`src/rtl/npu_sigmoid_pipe.sv`:
```
// Three-stage elastic activation unit: sigmoid / tanh / saturating linear / step
// on a wide signed accumulator, producing a signed OUT_FRAC fixed-point result.
module npu_sigmoid_pipe #(
    parameter int IN_W     = 48,
    parameter int IN_FRAC  = 16,
    parameter int OUT_W    = 16,
    parameter int OUT_FRAC = 14
) (
    input  logic             CLK,
    input  logic             npu_rst_n,
    input  logic [IN_W-1:0]  npu_sigmoid_din,
    input  logic [1:0]       npu_sigmoid_fsel,
    input  logic             npu_sigmoid_in_valid,
    output logic             npu_sigmoid_in_ready,
    output logic [OUT_W-1:0] npu_sigmoid_dout,
    output logic             npu_sigmoid_out_valid,
    input  logic             npu_sigmoid_out_ready
);

    typedef enum logic [1:0] {
        MODE_SIG  = 2'b00,
        MODE_TANH = 2'b01,
        MODE_LIN  = 2'b10,
        MODE_STEP = 2'b11
    } mode_e;

    // a spans [0, 8.0] inclusive, so it needs 4 integer bits
    localparam int A_W   = OUT_FRAC + 4;
    localparam int X_W   = IN_W + 2;
    localparam int Y_W   = A_W + OUT_W + 2;
    localparam int SHIFT = IN_FRAC - OUT_FRAC;

    localparam logic [A_W-1:0] ONE   = A_W'(1) << OUT_FRAC;
    localparam logic [A_W-1:0] HALF  = ONE >> 1;
    localparam logic [A_W-1:0] BRK2  = A_W'((19 << OUT_FRAC) >> 3);
    localparam logic [A_W-1:0] BRK3  = A_W'(5 << OUT_FRAC);
    localparam logic [A_W-1:0] OFF2  = A_W'((5 << OUT_FRAC) >> 3);
    localparam logic [A_W-1:0] OFF3  = A_W'((27 << OUT_FRAC) >> 5);
    localparam logic [A_W-1:0] A_SAT = A_W'(8 << OUT_FRAC);

    localparam logic signed [Y_W-1:0] Y_MAX = Y_W'((1 << (OUT_W - 1)) - 1);
    localparam logic signed [Y_W-1:0] Y_MIN = -Y_MAX - 1;

    logic             v1, v2, v3;
    logic             s1, s2;
    mode_e            f1, f2;
    logic [A_W-1:0]   a1, a2;
    logic [A_W-1:0]   m2;
    logic [OUT_W-1:0] dout_q;

    logic hold1, hold2, hold3;

    always_comb begin
        hold3 = v3 & ~npu_sigmoid_out_ready;
        hold2 = v2 & hold3;
        hold1 = v1 & hold2;
    end

    assign npu_sigmoid_in_ready  = ~hold1;
    assign npu_sigmoid_out_valid = v3;
    assign npu_sigmoid_dout      = dout_q;

    // S1: magnitude with two guard bits so doubling the most negative input cannot wrap
    logic signed [X_W-1:0] x_ext;
    logic signed [X_W-1:0] x_scaled;
    logic [X_W-1:0]        x_mag;
    logic [X_W-1:0]        x_trunc;
    logic [A_W-1:0]        a_next;

    always_comb begin
        x_ext    = {{2{npu_sigmoid_din[IN_W-1]}}, npu_sigmoid_din};
        x_scaled = (mode_e'(npu_sigmoid_fsel) == MODE_TANH) ? (x_ext <<< 1) : x_ext;
        x_mag    = x_scaled[X_W-1] ? unsigned'(-x_scaled) : unsigned'(x_scaled);
        x_trunc  = x_mag >> SHIFT;
        a_next   = (x_trunc >= X_W'(A_SAT)) ? A_SAT : x_trunc[A_W-1:0];
    end

    // S2: piecewise-linear magnitude curve, output in [0.5, 1.0]
    logic [A_W-1:0] m_next;

    always_comb begin
        if (a1 < ONE) begin
            m_next = (a1 >> 2) + HALF;
        end else if (a1 < BRK2) begin
            m_next = (a1 >> 3) + OFF2;
        end else if (a1 < BRK3) begin
            m_next = (a1 >> 5) + OFF3;
        end else begin
            m_next = ONE;
        end
    end

    // S3: every mode funnels through one saturator; only linear can actually exceed range
    logic signed [Y_W-1:0] a_wide;
    logic signed [Y_W-1:0] m_wide;
    logic signed [Y_W-1:0] one_wide;
    logic signed [Y_W-1:0] p_wide;
    logic signed [Y_W-1:0] y_wide;
    logic [OUT_W-1:0]      y_next;

    always_comb begin
        a_wide   = signed'(Y_W'(a2));
        m_wide   = signed'(Y_W'(m2));
        one_wide = signed'(Y_W'(ONE));
        p_wide   = s2 ? (one_wide - m_wide) : m_wide;
        y_wide   = '0;
        unique case (f2)
            MODE_SIG:  y_wide = p_wide;
            MODE_TANH: y_wide = (p_wide <<< 1) - one_wide;
            MODE_LIN:  y_wide = s2 ? -a_wide : a_wide;
            MODE_STEP: y_wide = s2 ? '0 : one_wide;
            default:   y_wide = '0;
        endcase
        if (y_wide > Y_MAX) begin
            y_next = OUT_W'(Y_MAX);
        end else if (y_wide < Y_MIN) begin
            y_next = OUT_W'(Y_MIN);
        end else begin
            y_next = y_wide[OUT_W-1:0];
        end
    end

    always_ff @(posedge CLK or negedge npu_rst_n) begin
        if (!npu_rst_n) begin
            v1     <= 1'b0;
            s1     <= 1'b0;
            f1     <= MODE_SIG;
            a1     <= '0;
            v2     <= 1'b0;
            s2     <= 1'b0;
            f2     <= MODE_SIG;
            a2     <= '0;
            m2     <= '0;
            v3     <= 1'b0;
            dout_q <= '0;
        end else begin
            if (!hold1) begin
                v1 <= npu_sigmoid_in_valid;
                s1 <= npu_sigmoid_din[IN_W-1];
                f1 <= mode_e'(npu_sigmoid_fsel);
                a1 <= a_next;
            end
            if (!hold2) begin
                v2 <= v1;
                s2 <= s1;
                f2 <= f1;
                a2 <= a1;
                m2 <= m_next;
            end
            if (!hold3) begin
                v3     <= v2;
                dout_q <= y_next;
            end
        end
    end

endmodule

```
`config.mk`:
```
export PLATFORM = asap7
export DESIGN_NAME = npu_sigmoid_pipe
export DESIGN_NICKNAME = d
export VERILOG_FILES = /design/src/rtl/npu_sigmoid_pipe.sv
export SDC_FILE = /design/constraint.sdc
export NUM_CORES = 1
export LEC_CHECK = 0
export ABC_AREA = 1
export BUFFER_PORTS_ARGS = -buffer_cell BUFx2_ASAP7_75t_R
export CORE_ASPECT_RATIO = 1.4
export CORE_MARGIN = 2.5
export CORE_UTILIZATION = 65
export CORNER = BC
export DETAILED_ROUTE_END_ITERATION = 8
export PLACE_DENSITY_LB_ADDON = 0.2
export SLEW_MARGIN = 20
export SYNTH_ARGS = -nofsm -noshare
export SYNTH_HDL_FRONTEND = slang
export SYNTH_SLANG_ARGS = --single-unit
```
`constraint.sdc`:
```
# times in ps, capacitances in fF
create_clock -name CLK -period 630 [get_ports CLK]
set_input_delay 189 -clock CLK [delete_from_list [all_inputs] [get_ports CLK]]
set_output_delay 189 -clock CLK [all_outputs]
set_load 2 [all_outputs]
```
`asap7_excerpts/config.mk`:
```
# From asap7/config.mk (excerpt)
# A value set with ?= is a default, which the design's own settings replace.
export DONT_USE_CELLS          = *x1p*_ASAP7* *xp*_ASAP7*
export DONT_USE_CELLS          += SDF* ICG*
export IO_PLACER_H             ?= M4
export IO_PLACER_V             ?= M5
export PLACE_DENSITY ?= 0.60
export MIN_ROUTING_LAYER       ?= M2
export MIN_CLK_ROUTING_LAYER   ?= M4
export MAX_ROUTING_LAYER       ?= M7
```
`asap7_excerpts/tech.lef`:
```
# From asap7/lef/asap7_tech_1x_201209.lef (excerpt)
LAYER M2
  TYPE ROUTING ;
  DIRECTION HORIZONTAL ;
  WIDTH 0.018 ;
  PITCH 0.045 0.036 ;
END M2
LAYER M3
  TYPE ROUTING ;
  DIRECTION VERTICAL ;
  PITCH 0.036 ;
  WIDTH 0.018 ;
END M3
LAYER M4
  TYPE ROUTING ;
  DIRECTION HORIZONTAL ;
  PITCH 0.048 ;
  WIDTH 0.024 ;
END M4
LAYER M5
  TYPE ROUTING ;
  DIRECTION VERTICAL ;
  PITCH 0.048 ;
  WIDTH 0.024 ;
END M5
LAYER M6
  TYPE ROUTING ;
  DIRECTION HORIZONTAL ;
  PITCH 0.064 ;
  WIDTH 0.032 ;
END M6
LAYER M7
  TYPE ROUTING ;
  DIRECTION VERTICAL ;
  PITCH 0.064 ;
  WIDTH 0.032 ;
  TYPE ROUTING ;
  DIRECTION VERTICAL ;
END M7
# From asap7/lef/asap7sc7p5t_28_R_1x_220121a.lef (excerpt)
SITE asap7sc7p5t
  CLASS CORE ;
  SIZE 0.054 BY 0.270 ;
END asap7sc7p5t
```
`asap7_excerpts/setRC.tcl`:
```
# From asap7/setRC.tcl (excerpt)
# Resistance in kohm and capacitance in fF, per um of wire. Final timing uses extracted values instead.
set_layer_rc -layer M2 -resistance 4.62311E-02 -capacitance 1.84542E-01
set_layer_rc -layer M3 -resistance 3.63251E-02 -capacitance 1.53955E-01
set_layer_rc -layer M4 -resistance 2.03083E-02 -capacitance 1.89434E-01
set_layer_rc -layer M5 -resistance 1.93005E-02 -capacitance 1.71593E-01
set_layer_rc -layer M6 -resistance 1.18619E-02 -capacitance 1.76146E-01
set_layer_rc -layer M7 -resistance 1.25311E-02 -capacitance 1.47030E-01
set_wire_rc -signal -resistance 3.23151E-02 -capacitance 1.73323E-01
set_wire_rc -clock -resistance 5.13971E-02 -capacitance 1.44549E-01
```
`asap7_excerpts/cells.lib`:
```
/* Excerpt of the cell library that the flow read, with its values unchanged. It holds, for a
   selection of cell families, the type with the most instances after synthesis of the first run. It
   also covers part of the worst setup path after synthesis of the first run. Some of that path's
   arcs have their delay table, in full. All files have the units and conditions of the first. Other
   cells, attributes and tables are omitted. */
/* asap7/lib/NLDM/asap7sc7p5t_INVBUF_RVT_FF_nldm_220122.lib.gz */
library (asap7sc7p5t_INVBUF_RVT_FF_nldm_211120) {
  delay_model : table_lookup;
  capacitive_load_unit (1,ff);
  leakage_power_unit : "1pW";
  time_unit : "1ps";
  voltage_unit : "1V";
  nom_temperature : 0;
  nom_voltage : 0.77;
  operating_conditions (PVT_0P77V_0C) {
    process : 1;
    temperature : 0;
    voltage : 0.77;
  }
  lu_table_template (delay_template_7x7_x1) {
    variable_1 : input_net_transition;
    variable_2 : total_output_net_capacitance;
  }
  cell (BUFx2_ASAP7_75t_R) {
    area : 0.0729;
    pin (Y) {
      direction : output;
      function : "A";
      timing () {
        related_pin : "A";
        timing_sense : positive_unate;
        timing_type : combinational;
        cell_rise (delay_template_7x7_x1) {
          index_1 ("5, 10, 20, 40, 80, 160, 320");
          index_2 ("1.44, 2.88, 5.76, 11.52, 23.04, 46.08, 92.16");
          values ( \
            "12.833, 15.1458, 19.2469, 27.0069, 42.2618, 72.6543, 133.354", \
            "14.375, 16.6819, 20.7855, 28.5441, 43.7948, 74.1835, 134.892", \
            "17.1077, 19.4002, 23.4934, 31.2509, 46.5124, 76.8973, 137.61", \
            "20.8177, 23.184, 27.2907, 35.1222, 50.3904, 80.7705, 141.482", \
            "25.6039, 28.1015, 32.3042, 40.0777, 55.4388, 85.8452, 146.558", \
            "31.6728, 34.398, 38.8072, 46.5747, 61.8341, 92.0182, 152.527", \
            "38.4882, 41.6179, 46.4592, 54.3858, 69.8277, 100.137, 160.306" \
          );
        }
      }
    }
    pin (A) {
      direction : input;
      capacitance : 0.577042;
    }
  }
  cell (INVx1_ASAP7_75t_R) {
    area : 0.04374;
    leakage_power () {
      value : 32.6162;
    }
    pin (Y) {
      direction : output;
      function : "!A";
      timing () {
        related_pin : "A";
        timing_sense : negative_unate;
        timing_type : combinational;
        cell_rise (delay_template_7x7_x1) {
          index_1 ("5, 10, 20, 40, 80, 160, 320");
          index_2 ("0.72, 1.44, 2.88, 5.76, 11.52, 23.04, 46.08");
          values ( \
            "5.14806, 7.10554, 10.9386, 18.4988, 33.611, 63.8098, 124.057", \
            "6.61307, 8.77241, 12.5882, 20.1878, 35.2695, 65.3812, 125.717", \
            "8.68634, 11.5546, 16.0743, 23.6779, 38.7117, 68.7532, 129.057", \
            "11.5826, 15.3862, 21.4407, 30.6086, 45.8807, 76.0423, 136.01", \
            "15.5679, 20.7902, 28.861, 41.2033, 59.6935, 89.9615, 149.886", \
            "21.3729, 28.3053, 39.0587, 55.8996, 80.5968, 117.616, 178.899", \
            "30.1036, 39.2435, 53.6985, 75.924, 109.691, 159.007, 233.942" \
          );
        }
      }
    }
    pin (A) {
      direction : input;
      capacitance : 0.683716;
    }
  }
}
/* asap7/lib/NLDM/asap7sc7p5t_OA_RVT_FF_nldm_211120.lib.gz */
library (asap7sc7p5t_OA_RVT_FF_nldm_211120) {
  cell (OAI21x1_ASAP7_75t_R) {
    area : 0.11664;
    leakage_power () {
      value : 91.5746;
    }
    pin (Y) {
      direction : output;
      function : "(!A1 * !A2) + (!B)";
    }
    pin (A1) {
      direction : input;
      capacitance : 1.23921;
    }
    pin (A2) {
      direction : input;
      capacitance : 1.07892;
    }
    pin (B) {
      direction : input;
      capacitance : 1.37889;
    }
  }
}
/* asap7/lib/NLDM/asap7sc7p5t_SIMPLE_RVT_FF_nldm_211120.lib.gz */
library (asap7sc7p5t_SIMPLE_RVT_FF_nldm_250407) {
  lu_table_template (delay_template_7x7) {
    variable_1 : input_net_transition;
    variable_2 : total_output_net_capacitance;
  }
  cell (AND2x2_ASAP7_75t_R) {
    area : 0.08748;
    pin (Y) {
      direction : output;
      function : "(A * B)";
      timing () {
        related_pin : "A";
        timing_sense : positive_unate;
        timing_type : combinational;
        cell_fall (delay_template_7x7) {
          index_1 ("5, 10, 20, 40, 80, 160, 320");
          index_2 ("1.44, 2.88, 5.76, 11.52, 23.04, 46.08, 92.16");
          values ( \
            "14.7889, 17.0451, 20.8803, 27.86, 41.3652, 68.1907, 121.715", \
            "16.4898, 18.7461, 22.5859, 29.5735, 43.0813, 69.8785, 123.438", \
            "19.8157, 22.0731, 25.917, 32.9184, 46.4411, 73.2667, 126.787", \
            "25.0816, 27.4386, 31.3662, 38.4146, 51.9648, 78.7589, 132.277", \
            "32.54, 35.0937, 39.1746, 46.3279, 59.9448, 86.7175, 140.217", \
            "43.3031, 46.1448, 50.5439, 57.8752, 71.442, 98.2539, 151.8", \
            "59.4116, 62.6412, 67.507, 75.2738, 89.032, 115.719, 169.205" \
          );
        }
      }
    }
    pin (A) {
      direction : input;
      capacitance : 0.565527;
    }
    pin (B) {
      direction : input;
      capacitance : 0.577011;
    }
  }
  cell (NAND2x1_ASAP7_75t_R) {
    area : 0.08748;
    cell_leakage_power : 73.0228;
    leakage_power () {
      value : 73.0228;
    }
    pin (Y) {
      direction : output;
      function : "(!A) + (!B)";
    }
    pin (A) {
      direction : input;
      capacitance : 1.07898;
    }
    pin (B) {
      direction : input;
      capacitance : 1.08055;
    }
  }
  cell (NOR2x1_ASAP7_75t_R) {
    area : 0.08748;
    cell_leakage_power : 45.8729;
    leakage_power () {
      value : 45.8729;
    }
    pin (Y) {
      direction : output;
      function : "(!A * !B)";
    }
    pin (A) {
      direction : input;
      capacitance : 1.08944;
    }
    pin (B) {
      direction : input;
      capacitance : 1.10419;
    }
  }
}
```
---- Yosys cells after proc, flatten, opt, wreduce, memory -nomap -nowiden ----
Cells that the tools add are included.
word-level totals
  register bits ........................... 79
  word-level logic and storage cells ...... 46
  output and inout bits ................... 18
operators by class
  bitwise logic cells ..................... 5
  order comparisons ....................... 6
  reductions and logical operators ........ 1
  muxes and demuxes ....................... 12
  add/sub/neg operators ................... 7
  equal/unequal tests ..................... 4
operators by type and width
  kind                                                                                   count
  36-bit one-hot mux with 4 select lines                                                 1
  36-bit two-way mux                                                                     2
  50-bit two-way mux                                                                     1
  49-bit negator with 50-bit output                                                      1
  48-bit by 18-bit greater-or-equal comparator with 1-bit output, second input constant  1
  16-bit two-way mux                                                                     3
  48-bit two-way mux                                                                     1
  36-bit by 16-bit greater-than comparator with 1-bit output, second input constant      1
  36-bit by 16-bit < comparator with 1-bit output, second input constant                 1
  18-bit negator with 36-bit output                                                      1
  36-bit by 16-bit subtractor with 36-bit output, second input constant                  1
  15-bit two-way mux                                                                     2
  15-bit by 18-bit subtractor with 19-bit output, first input constant                   1
  18-bit by 15-bit < comparator with 1-bit output, second input constant                 1
  18-bit by 16-bit < comparator with 1-bit output, second input constant                 1
  18-bit by 17-bit < comparator with 1-bit output, second input constant                 1
  18-bit two-way mux                                                                     1
  16-bit by 14-bit adder with 17-bit output, second input constant                       1
  17-bit two-way mux                                                                     1
  15-bit by 14-bit adder with 16-bit output, second input constant                       1
  13-bit by 14-bit adder with 15-bit output, second input constant                       1
  2-bit by 1-bit equality test with 1-bit output, second input constant                  2
  2-bit equality test, second input constant                                             2
  1-bit bitwise AND                                                                      3
  2 further kinds                                                                        3

---- Logic depth before layout (Yosys ltp) ----
Gate-level depths: netlist of the first run.
  depth in word-level cells ............... 7
  mapped depth ............................ 21
  depth with buffers taken out ............ 18

---- Worst setup path before layout of the first run ----
OpenSTA, ideal clock, no wires.
  kind .................................... input port to output port
  start ................................... in npu_sigmoid_out_ready
  end ..................................... out npu_sigmoid_in_ready
  setup slack ............................. 96.8 ps
  stages on the path ...................... 7
  data required time ...................... 441.0 ps
  data arrival time ....................... 344.2 ps
  buffers on the path ..................... 2
  cells stage by stage .................... NOR2x1 > AND2x2 > INVx1 > NOR2x1 > INVx1 > BUFx2 > BUFx2
between the ends
  cells in the longest elaborated chain, start to end .. 5
ends and longest elaborated chain
  item               line  source
  from (decl)        17    input logic npu_sigmoid_out_ready
  1-bit NOT          54    hold3 = v3 & ~npu_sigmoid_out_ready;
  1-bit bitwise AND  54
  1-bit bitwise AND  55    hold2 = v2 & hold3;
  1-bit bitwise AND  56    hold1 = v1 & hold2;
  1-bit NOT          59    assign npu_sigmoid_in_ready = ~hold1;
  to (decl)          14    output logic npu_sigmoid_in_ready,
Every way passes these cells.

---- Worst setup path after layout of the first run ----
  start ................................... in npu_sigmoid_fsel[1]
  end ..................................... reg a1[5]
between the ends
  cells in the longest elaborated chain, start to end .. 6
ends and longest elaborated chain
  item                                                            line  source
  from (decl)                                                     12    input logic [1:0] npu_sigmoid_fsel,
  2-bit by 1-bit equality test with 1-bit output *                72    x_scaled = (mode_e'(npu_sigmoid_fsel) == MODE_TANH) ? (x_ext <<< 1) : x_ext;
  48-bit two-way mux *                                            72
  49-bit negator with 50-bit output                               73    x_mag = x_scaled[X_W-1] ? unsigned'(-x_scaled) : unsigned'(x_scaled);
  50-bit two-way mux *                                            73
  48-bit by 18-bit greater-or-equal comparator with 1-bit output  75    a_next = (x_trunc >= X_W'(A_SAT)) ? A_SAT : x_trunc[A_W-1:0];
  18-bit two-way mux *                                            75
  to (signal assigned)                                            141   a1 <= a_next;
  to (decl)                                                       47    logic [A_W-1:0] a1, a2;
Every way passes the cells marked *; elsewhere a longest branch is shown, timed or not.
A chain may end at the register's enable or synchronous reset.

---- Use of the excerpt's cells after synthesis of the first run ----
instances and area
  cell type         count  total area (µm²)
  NAND2x1           216    18.896
  INVx1             144    6.299
  NOR2x1            135    11.810
  OAI21x1           117    13.647
  BUFx2             35     2.552
  AND2x2            34     2.974
  other types (32)  441    73.337
  all cells         1122   129.514

---- Slew, load and delay along the worst setup path after synthesis of the first run ----
OpenSTA, ideal clock, no wires.
launch
  kind .................................... input port to output port
  input arrival ........................... 189.0 ps
arcs
  cell type  pins  edge in and out  input slew (ps)  load (fF)  cell delay (ps)
  NOR2x1     B->Y  rise->fall       0.0              6.57       18.1
  AND2x2     A->Y  fall->fall       37.7             1.26       24.2
  INVx1      A->Y  fall->rise       7.9              4.94       17.3
  NOR2x1     B->Y  rise->fall       31.0             3.63       20.1
  INVx1      A->Y  fall->rise       24.7             1.21       11.5
  BUFx2      A->Y  rise->rise       13.8             10.43      28.1
  BUFx2      A->Y  rise->rise       33.7             13.02      35.9
end of the path
  data arrival time ....................... 344.2 ps
  data required time ...................... 441.0 ps
  setup slack ............................. 96.8 ps

==> results.sh, run 1 <==
export IMPL_ys_warn_count=1
export IMPL_numCtsBuffers=9
export IMPL_synth_area_top_cells="DFFASRHQNx1 22%, NAND2x1 15%, OAI21x1 11%, NOR2x1 9.1%, XOR2x2 5.6%"
export IMPL_synth_area_sq_um=130
export IMPL_rows=61
export IMPL_cp_max_fo=31
export IMPL_synth_most_common_cell="NAND2x1"
export IMPL_pwr_share_seq_pct=26.4
export IMPL_rsz0062_at_grt="false"
export IMPL_routed_wl_microns=2430
export IMPL_critPathLaunchType="input port"
export IMPL_r2r_cells=12
export IMPL_critPathCaptureType="register"
export IMPL_htreeDepth=3
export IMPL_grt_max_degree=60
export IMPL_via_per_inst=6.70
export IMPL_root_buffer="BUFx4"
export IMPL_holdBufCountCts=0
export IMPL_first_pass_iters=4
export IMPL_clk_pin_slew_ps=18
export IMPL_p_sw_mw=0.336
export IMPL_cts_sinks=76
export IMPL_drv_cap=0
export IMPL_area_growth_syn_to_layout_pct=7.91
export IMPL_netlist_top_cells_count="216 x NAND2x1, 144 x INVx1, 135 x NOR2x1"
export IMPL_cts_tree="done"
export IMPL_insertedDiodeCount=0
export IMPL_hpwl_microns=2100
export IMPL_core_area_sq_um=196
export IMPL_initialDrtViolationCount=176
export IMPL_finalSetupViolCount=0
export IMPL_synth_largest_area_cell="DFFASRHQNx1"
export IMPL_power_density_nw_per_um2=5460
export IMPL_seq_area_frac_synth_pct=22.2
export IMPL_io_buffers=71
export IMPL_m3WireLength_microns=1410
export IMPL_die_x_microns=16.9
export IMPL_die_h_microns=21.7
export IMPL_required_ps=671
export IMPL_grt_pass1_wl_microns=4020
export IMPL_wl_m4_microns=190
export IMPL_drive_gt1_share_pct=19.4
export IMPL_leakage_nw=75.6
export IMPL_total_power_mw=0.763
export IMPL_grt_overflow=0
export IMPL_ir_worst_vdd_mv=1.66
export IMPL_slew_violations=0
export IMPL_grt_use_total_pct=8.06
export IMPL_cts_buffer_depth=2
export IMPL_p_int_mw=0.428
export IMPL_grt_pass1_vias=8645
export IMPL_timing_rr_end="npu_sigmoid_dout[2]"
export IMPL_timing_rr_start="a2[2]"
export IMPL_die_area_sq_um=367
export IMPL_fmax_mhz=1830
export IMPL_worstPathArrival_ps=587
export IMPL_status="complete, no violations"
export IMPL_hold_slack_ps=35.1
export IMPL_synth_seq_cells=76
export IMPL_finalHoldViolations=0
export IMPL_min_from="v2"
export IMPL_vias=9161
export IMPL_wl_per_cell_microns=1.77
export IMPL_ant_nets=0
export IMPL_avgSynthCellArea_sq_um=0.115
export IMPL_synth_top_area_share_pct=22.2
export IMPL_crit_type="input port to register"
export IMPL_worstHoldPathCells=1
export IMPL_ys_flop_type="DFFASRHQNx1"
export IMPL_m2Wirelength_microns=790
export IMPL_period_minus_slack_ps=546
export IMPL_io_pins=72
export IMPL_p_comb_share_pct=57.7
export IMPL_cts_resized=0
export IMPL_synthCells=1122
export IMPL_holdPathEnd="npu_sigmoid_out_valid"
export IMPL_swShare_pct=44.0
export IMPL_tightest_slew_ps=173
export IMPL_post_route_period_util_pct=86.6
export IMPL_start_util_pct=66.2
export IMPL_ys_types=38
export IMPL_clkPwrFrac_pct=15.9
export IMPL_r2r_slack_ps=280
export IMPL_clock_latency_ps=47
export IMPL_cts_setup_buffers=0
export IMPL_min_path_type="register to register"
export IMPL_gp_congestion=0.539
export IMPL_skew_ps=3.45
export IMPL_layout_nets=1297
export IMPL_fin_tns_setup_ps=0
export IMPL_synthArstFlopShare_pct=100
export IMPL_drc=0
export IMPL_maxSlewHeadroom_pct=46.0
-- final cells by class --
class	count	area (sq um)
multi-input cells	847	89.3
fillers	1145	55.9
flip-flops and latches	76	28.8
repair buffers	86	6.60
inverters	147	6.50
well taps	122	3.56
tie cells	76	3.32
clock buffers	11	1.39
clock inverters	3	0.248
-- worst max path at each step --
stage	start	end
3_5_place_dp	npu_sigmoid_fsel[1]	a1[5]
5_1_grt	npu_sigmoid_fsel[1]	a1[12]
2_1_floorplan	npu_sigmoid_out_ready	npu_sigmoid_in_ready
6_report	npu_sigmoid_fsel[1]	a1[5]
3_3_place_gp	npu_sigmoid_fsel[1]	a1[3]
4_1_cts	npu_sigmoid_fsel[1]	a1[12]
-- layer usage --
metal | vias up | global-route usage, % | share of wire [%]
M7 | - | 0 | 0
M6 | 0 | 0 | 0
M2 | 4987 | 15.3 | 33
M3 | 350 | 19.5 | 58
M4 | 31 | 2.06 | 7.8
M5 | 0 | 1.47 | 1.5
M1 | 3793 | - | -
-- cells in the final DEF (no fill, tap or decap), types with 5 or more instances in the layout --
cell type    count
NAND3x1         30
NAND2x2          8
XNOR2x2         12
AND3x1          36
AO221x1         21
OAI21x1        117
AND2x2          34
DFFASRHQNx1     76
INVx1          144
BUFx2           71
AO32x1           7
AO21x1          75
XOR2x2          45
NOR2x1         135
NOR3x1           6
BUFx3           13
OR3x1            7
OA211x2          7
TIEHIx1         76
NOR2x2           8
AO22x1           5
NAND2x1        216
BUFx4            9
OA21x2          21
AOI21x1         37
-- stage by stage --
| step | instances | util, % | setup slack, ps | instance area, sq um |
|---|---|---|---|---|
| floorplan | 1197 | - | 96.8 | 133 |
| global placement | 1354 | 70.6 | 39.5 | 138 |
| detailed placement | 1354 | 70.6 | 36.0 | 138 |
| CTS | 1368 | 71.4 | 85.8 | 140 |
| global route | 1368 | 71.4 | 68.2 | 140 |
| finish | 1368 | 71.4 | 84.1 | 140 |
-- logic make-up (layout without fill, tap and decap cells) --
| group | Yosys count | after routing | synth area share, % |
|---|---|---|---|
| AOI/OAI and AO/OA | 295 | 295 | 25.4 |
| xor gates and xnor gates | 61 | 61 | 7.60 |
| buffers and inverters | 198 | 247 | 8.75 |
| DFF | 76 | 76 | 22.2 |
| other | 1 | 76 | 0.0338 |
| and+or+nand+nor | 491 | 491 | 36.0 |
-- sequential cells by signal, summed over array words and instances (netlist names) --
name and cells:
a2 18, s2 1, f1 2, a1 18, v2 1, v1 1, m2 15, npu_sigmoid_dout 16
npu_sigmoid_out_valid 1, s1 1, f2 2
-- power groups by stage --
stage               logic (mW)  clock network [mW]  registers (mW)
floorplan                0.382                   0           0.203
CTS                      0.443               0.122           0.202
global placement         0.437                   0           0.205
detailed placement       0.442                   0           0.206
finish                   0.440               0.121           0.202
global route             0.463               0.127           0.204
-- worst max-delay path, cell delays in order --
cell and delay (ps):
BUFx2 36, INVx4 34, NAND2x2 41, BUFx6f 30
NAND2x1 12, NAND2x1 23, NOR2x1 17, NAND2x1 13
NOR2x1 12, AO21x1 20, NAND2x1 14, XNOR2x2 27
NAND2x1 10, NOR2x1 10, NAND2x1 12, NOR2x1 13
NAND2x2 32, OAI21x1 12
No activity file was read; power rests on OpenSTA's default activity.
==> inputs of run 2 (changes only) <==
- ABC_AREA: 1 -> not set
==> run 2 against run 1 <==
  * Power down 14%
  * Core utilization up 1.2 points
  * Sequential cell count unchanged
  * Sequential power down 3%
  * Register-to-register slack worse by 21 ps
  * Maximum frequency up 1.9%
  * Count of clock-buffer cells in the layout up 1
  * Combinational power down 26%
  * First-iteration DRC count down 16%
  * Setup slack better by 10 ps
  * Via count down 11%
  * Critical path type unchanged
==> results.sh, run 2 <==
export IMPL_status="complete, no violations"
export IMPL_timing_critical_path_buf_inv=3
export IMPL_first_pass_iters=4
export IMPL_clock_latency_ps=49
export IMPL_synth_largest_area_cell="DFFASRHQNx1"
export IMPL_vias=8156
export IMPL_p_int_mw=0.400
export IMPL_cp_slowest_cell="AND5x2"
export IMPL_synthArstFlopShare_pct=100
export IMPL_min_from="v2"
export IMPL_maxSlewHeadroom_pct=57.7
export IMPL_netlist_top_cells_count="105 x AO21x1, 76 x DFFASRHQNx1, 70 x OA21x2"
export IMPL_grt_overflow=0
export IMPL_cts_sinks=76
export IMPL_critPathCaptureType="register"
export IMPL_worstPathArrival_ps=569
export IMPL_rsz0062_at_grt="false"
export IMPL_worstHoldPathCells=1
export IMPL_holdBufCountCts=0
export IMPL_r2r_cells=9
export IMPL_synth_area_sq_um=105
export IMPL_tightest_slew_ps=135
export IMPL_wl_per_cell_microns=2.12
export IMPL_clkPwrFrac_pct=20.4
export IMPL_cts_tree="done"
export IMPL_timing_rr_start="f2[0]"
export IMPL_total_power_mw=0.655
export IMPL_drive_gt1_share_pct=34.0
export IMPL_nFillCells=824
export IMPL_cts_resized=0
export IMPL_swShare_pct=38.9
export IMPL_finalHoldViolations=0
export IMPL_numCtsBuffers=9
export IMPL_root_buffer="BUFx4"
export IMPL_cp_max_fo=20
export IMPL_slew_violations=0
export IMPL_htreeDepth=3
export IMPL_cts_setup_buffers=0
export IMPL_period_minus_slack_ps=535
export IMPL_synth_top_area_share_pct=27.4
export IMPL_holdPathEnd="npu_sigmoid_out_valid"
export IMPL_ys_flop_type="DFFASRHQNx1"
export IMPL_leakage_nw=63.2
export IMPL_clk_pin_slew_ps=21
export IMPL_final_common_cell="AO21x1"
export IMPL_rows=55
export IMPL_hpwl_microns=1860
export IMPL_via_per_inst=7.69
export IMPL_die_h_microns=20.1
export IMPL_routed_wl_microns=2250
export IMPL_cts_buffer_depth=2
export IMPL_pwr_share_seq_pct=30.0
export IMPL_required_ps=663
export IMPL_gp_congestion=0.575
export IMPL_die_area_sq_um=316
export IMPL_io_pins=72
export IMPL_ys_types=41
export IMPL_ant_nets=0
export IMPL_insertedDiodeCount=0
export IMPL_ir_worst_vdd_mv=3.29
export IMPL_hold_slack_ps=37.5
export IMPL_synth_most_common_cell="AO21x1"
export IMPL_crit_type="input port to register"
export IMPL_grt_pass1_wl_microns=3590
export IMPL_skew_ps=4.27
export IMPL_final_cell_mix="105 x AO21x1, 76 x DFFASRHQNx1, 76 x TIEHIx1, 71 x BUFx2, 70 x OA21x2"
export IMPL_fin_tns_setup_ps=0
export IMPL_seq_area_frac_synth_pct=27.4
export IMPL_finalSetupViolCount=0
export IMPL_crit_chain="BUFx2 -> INVx1 -> BUFx3 -> AO31x2 -> OR4x1 -> OR4x1 -> OR4x1 -> OA21x2 -> XNOR2x2 -> AND5x1 -> AND5x2 -> AO22x1"
export IMPL_finalCoreUtilization_pct=72.6
export IMPL_p_sw_mw=0.255
export IMPL_grt_pass1_vias=7568
export IMPL_power_density_nw_per_um2=5680
export IMPL_p_comb_share_pct=49.6
export IMPL_fmax_mhz=1870
export IMPL_die_x_microns=15.8
export IMPL_area_growth_syn_to_layout_pct=9.59
export IMPL_start_util_pct=66.3
export IMPL_io_buffers=71
export IMPL_post_route_period_util_pct=85.0
export IMPL_drc=0
export IMPL_synth_area_top_cells="DFFASRHQNx1 27%, AO21x1 8.7%, OA21x2 6.8%, XNOR2x2 5.0%, OR3x1 4.3%"
export IMPL_synth_seq_cells=76
export IMPL_critPathLaunchType="input port"
export IMPL_core_area_sq_um=159
export IMPL_grt_use_total_pct=8.37
export IMPL_grt_max_degree=48
export IMPL_ys_warn_count=1
export IMPL_min_path_type="register to register"
export IMPL_multi_input_comb_area_sq_um=69.3
export IMPL_timing_rr_end="npu_sigmoid_dout[3]"
export IMPL_drv_cap=0
export IMPL_layout_nets=1000
export IMPL_path_common_cell="OR4x1"
export IMPL_cp_top_family="simple AND/OR/NAND/NOR gates"
export IMPL_synthCells=838
export IMPL_slowest_delay_ps=46
export IMPL_avgSynthCellArea_sq_um=0.126
export IMPL_initialDrtViolationCount=148
export IMPL_r2r_slack_ps=258
export IMPL_regArea_sq_um=28.8
==> run 2: cell count changes in the layout (fill, tap and decap cells not counted), moves of 24 or more <==
cell / delta
NAND3x1: -29
OR3x1: +45
INVx1: -85
OA21x2: +49
NAND2x1: -166
OAI21x1: -95
NOR2x1: -102
XOR2x2: -24
AO21x1: +30
OR4x1: +25
==> run 2: how the worst max path moves through the flow <==
stage | cells after the start | slack [ps] | to | start
floorplan | 12 | 127 | a1[10] | npu_sigmoid_fsel[1]
global placement | 12 | 55 | a1[16] | npu_sigmoid_fsel[1]
detailed placement | 12 | 49 | a1[16] | npu_sigmoid_fsel[1]
CTS | 12 | 99 | a1[16] | npu_sigmoid_fsel[1]
global route | 12 | 88 | a1[3] | npu_sigmoid_fsel[1]
finish | 12 | 95 | a1[6] | npu_sigmoid_fsel[1]
==> run 2: layout make-up <==
class | instances | share of cell area (%)
inverter | 60 | 2.29
timing repair buffer | 81 | 5.30
clock inverter | 4 | 0.303
clock buffer | 12 | 1.35
sequential | 76 | 25.0
multi-input combinational | 642 | 60.1
tie | 76 | 2.88
tap | 110 | 2.78
==> run 2: routing by layer <==
metal	vias to the layer above	track usage [%]	wire (microns)
M5	0	2.26	72
M2	4438	15.1	668
M1	3183	-	-
M7	-	0	0
M4	63	2.59	205
M3	472	19.9	1300
M6	0	0	0
==> run 2: power groups by stage <==
stage | registers (mW) | clock network [mW] | logic (mW)
2_1_floorplan | 0.192 | 0 | 0.274
3_3_place_gp | 0.200 | 0 | 0.320
3_5_place_dp | 0.201 | 0 | 0.324
4_1_cts | 0.197 | 0.134 | 0.325
5_1_grt | 0.198 | 0.139 | 0.338
6_report | 0.196 | 0.133 | 0.325
==> run 2: through the flow <==
step	setup WS [ps]	cells	instance area, sq um
2_1_floorplan	127	913	109
3_3_place_gp	54.6	1045	113
3_5_place_dp	49.4	1045	113
4_1_cts	98.7	1061	115
5_1_grt	87.7	1061	115
6_report	94.6	1061	115
==> run 2: kinds of logic (layout without fill, tap and decap cells) <==
group | count (synthesis) | in the layout | share of synthesized area (%)
flops | 76 | 76 | 27.4
compound gates | 303 | 303 | 32.5
simple gates | 285 | 285 | 25.2
buf+inv | 119 | 157 | 6.71
other cells | 1 | 76 | 0.0416
xor+xnor | 54 | 54 | 8.23
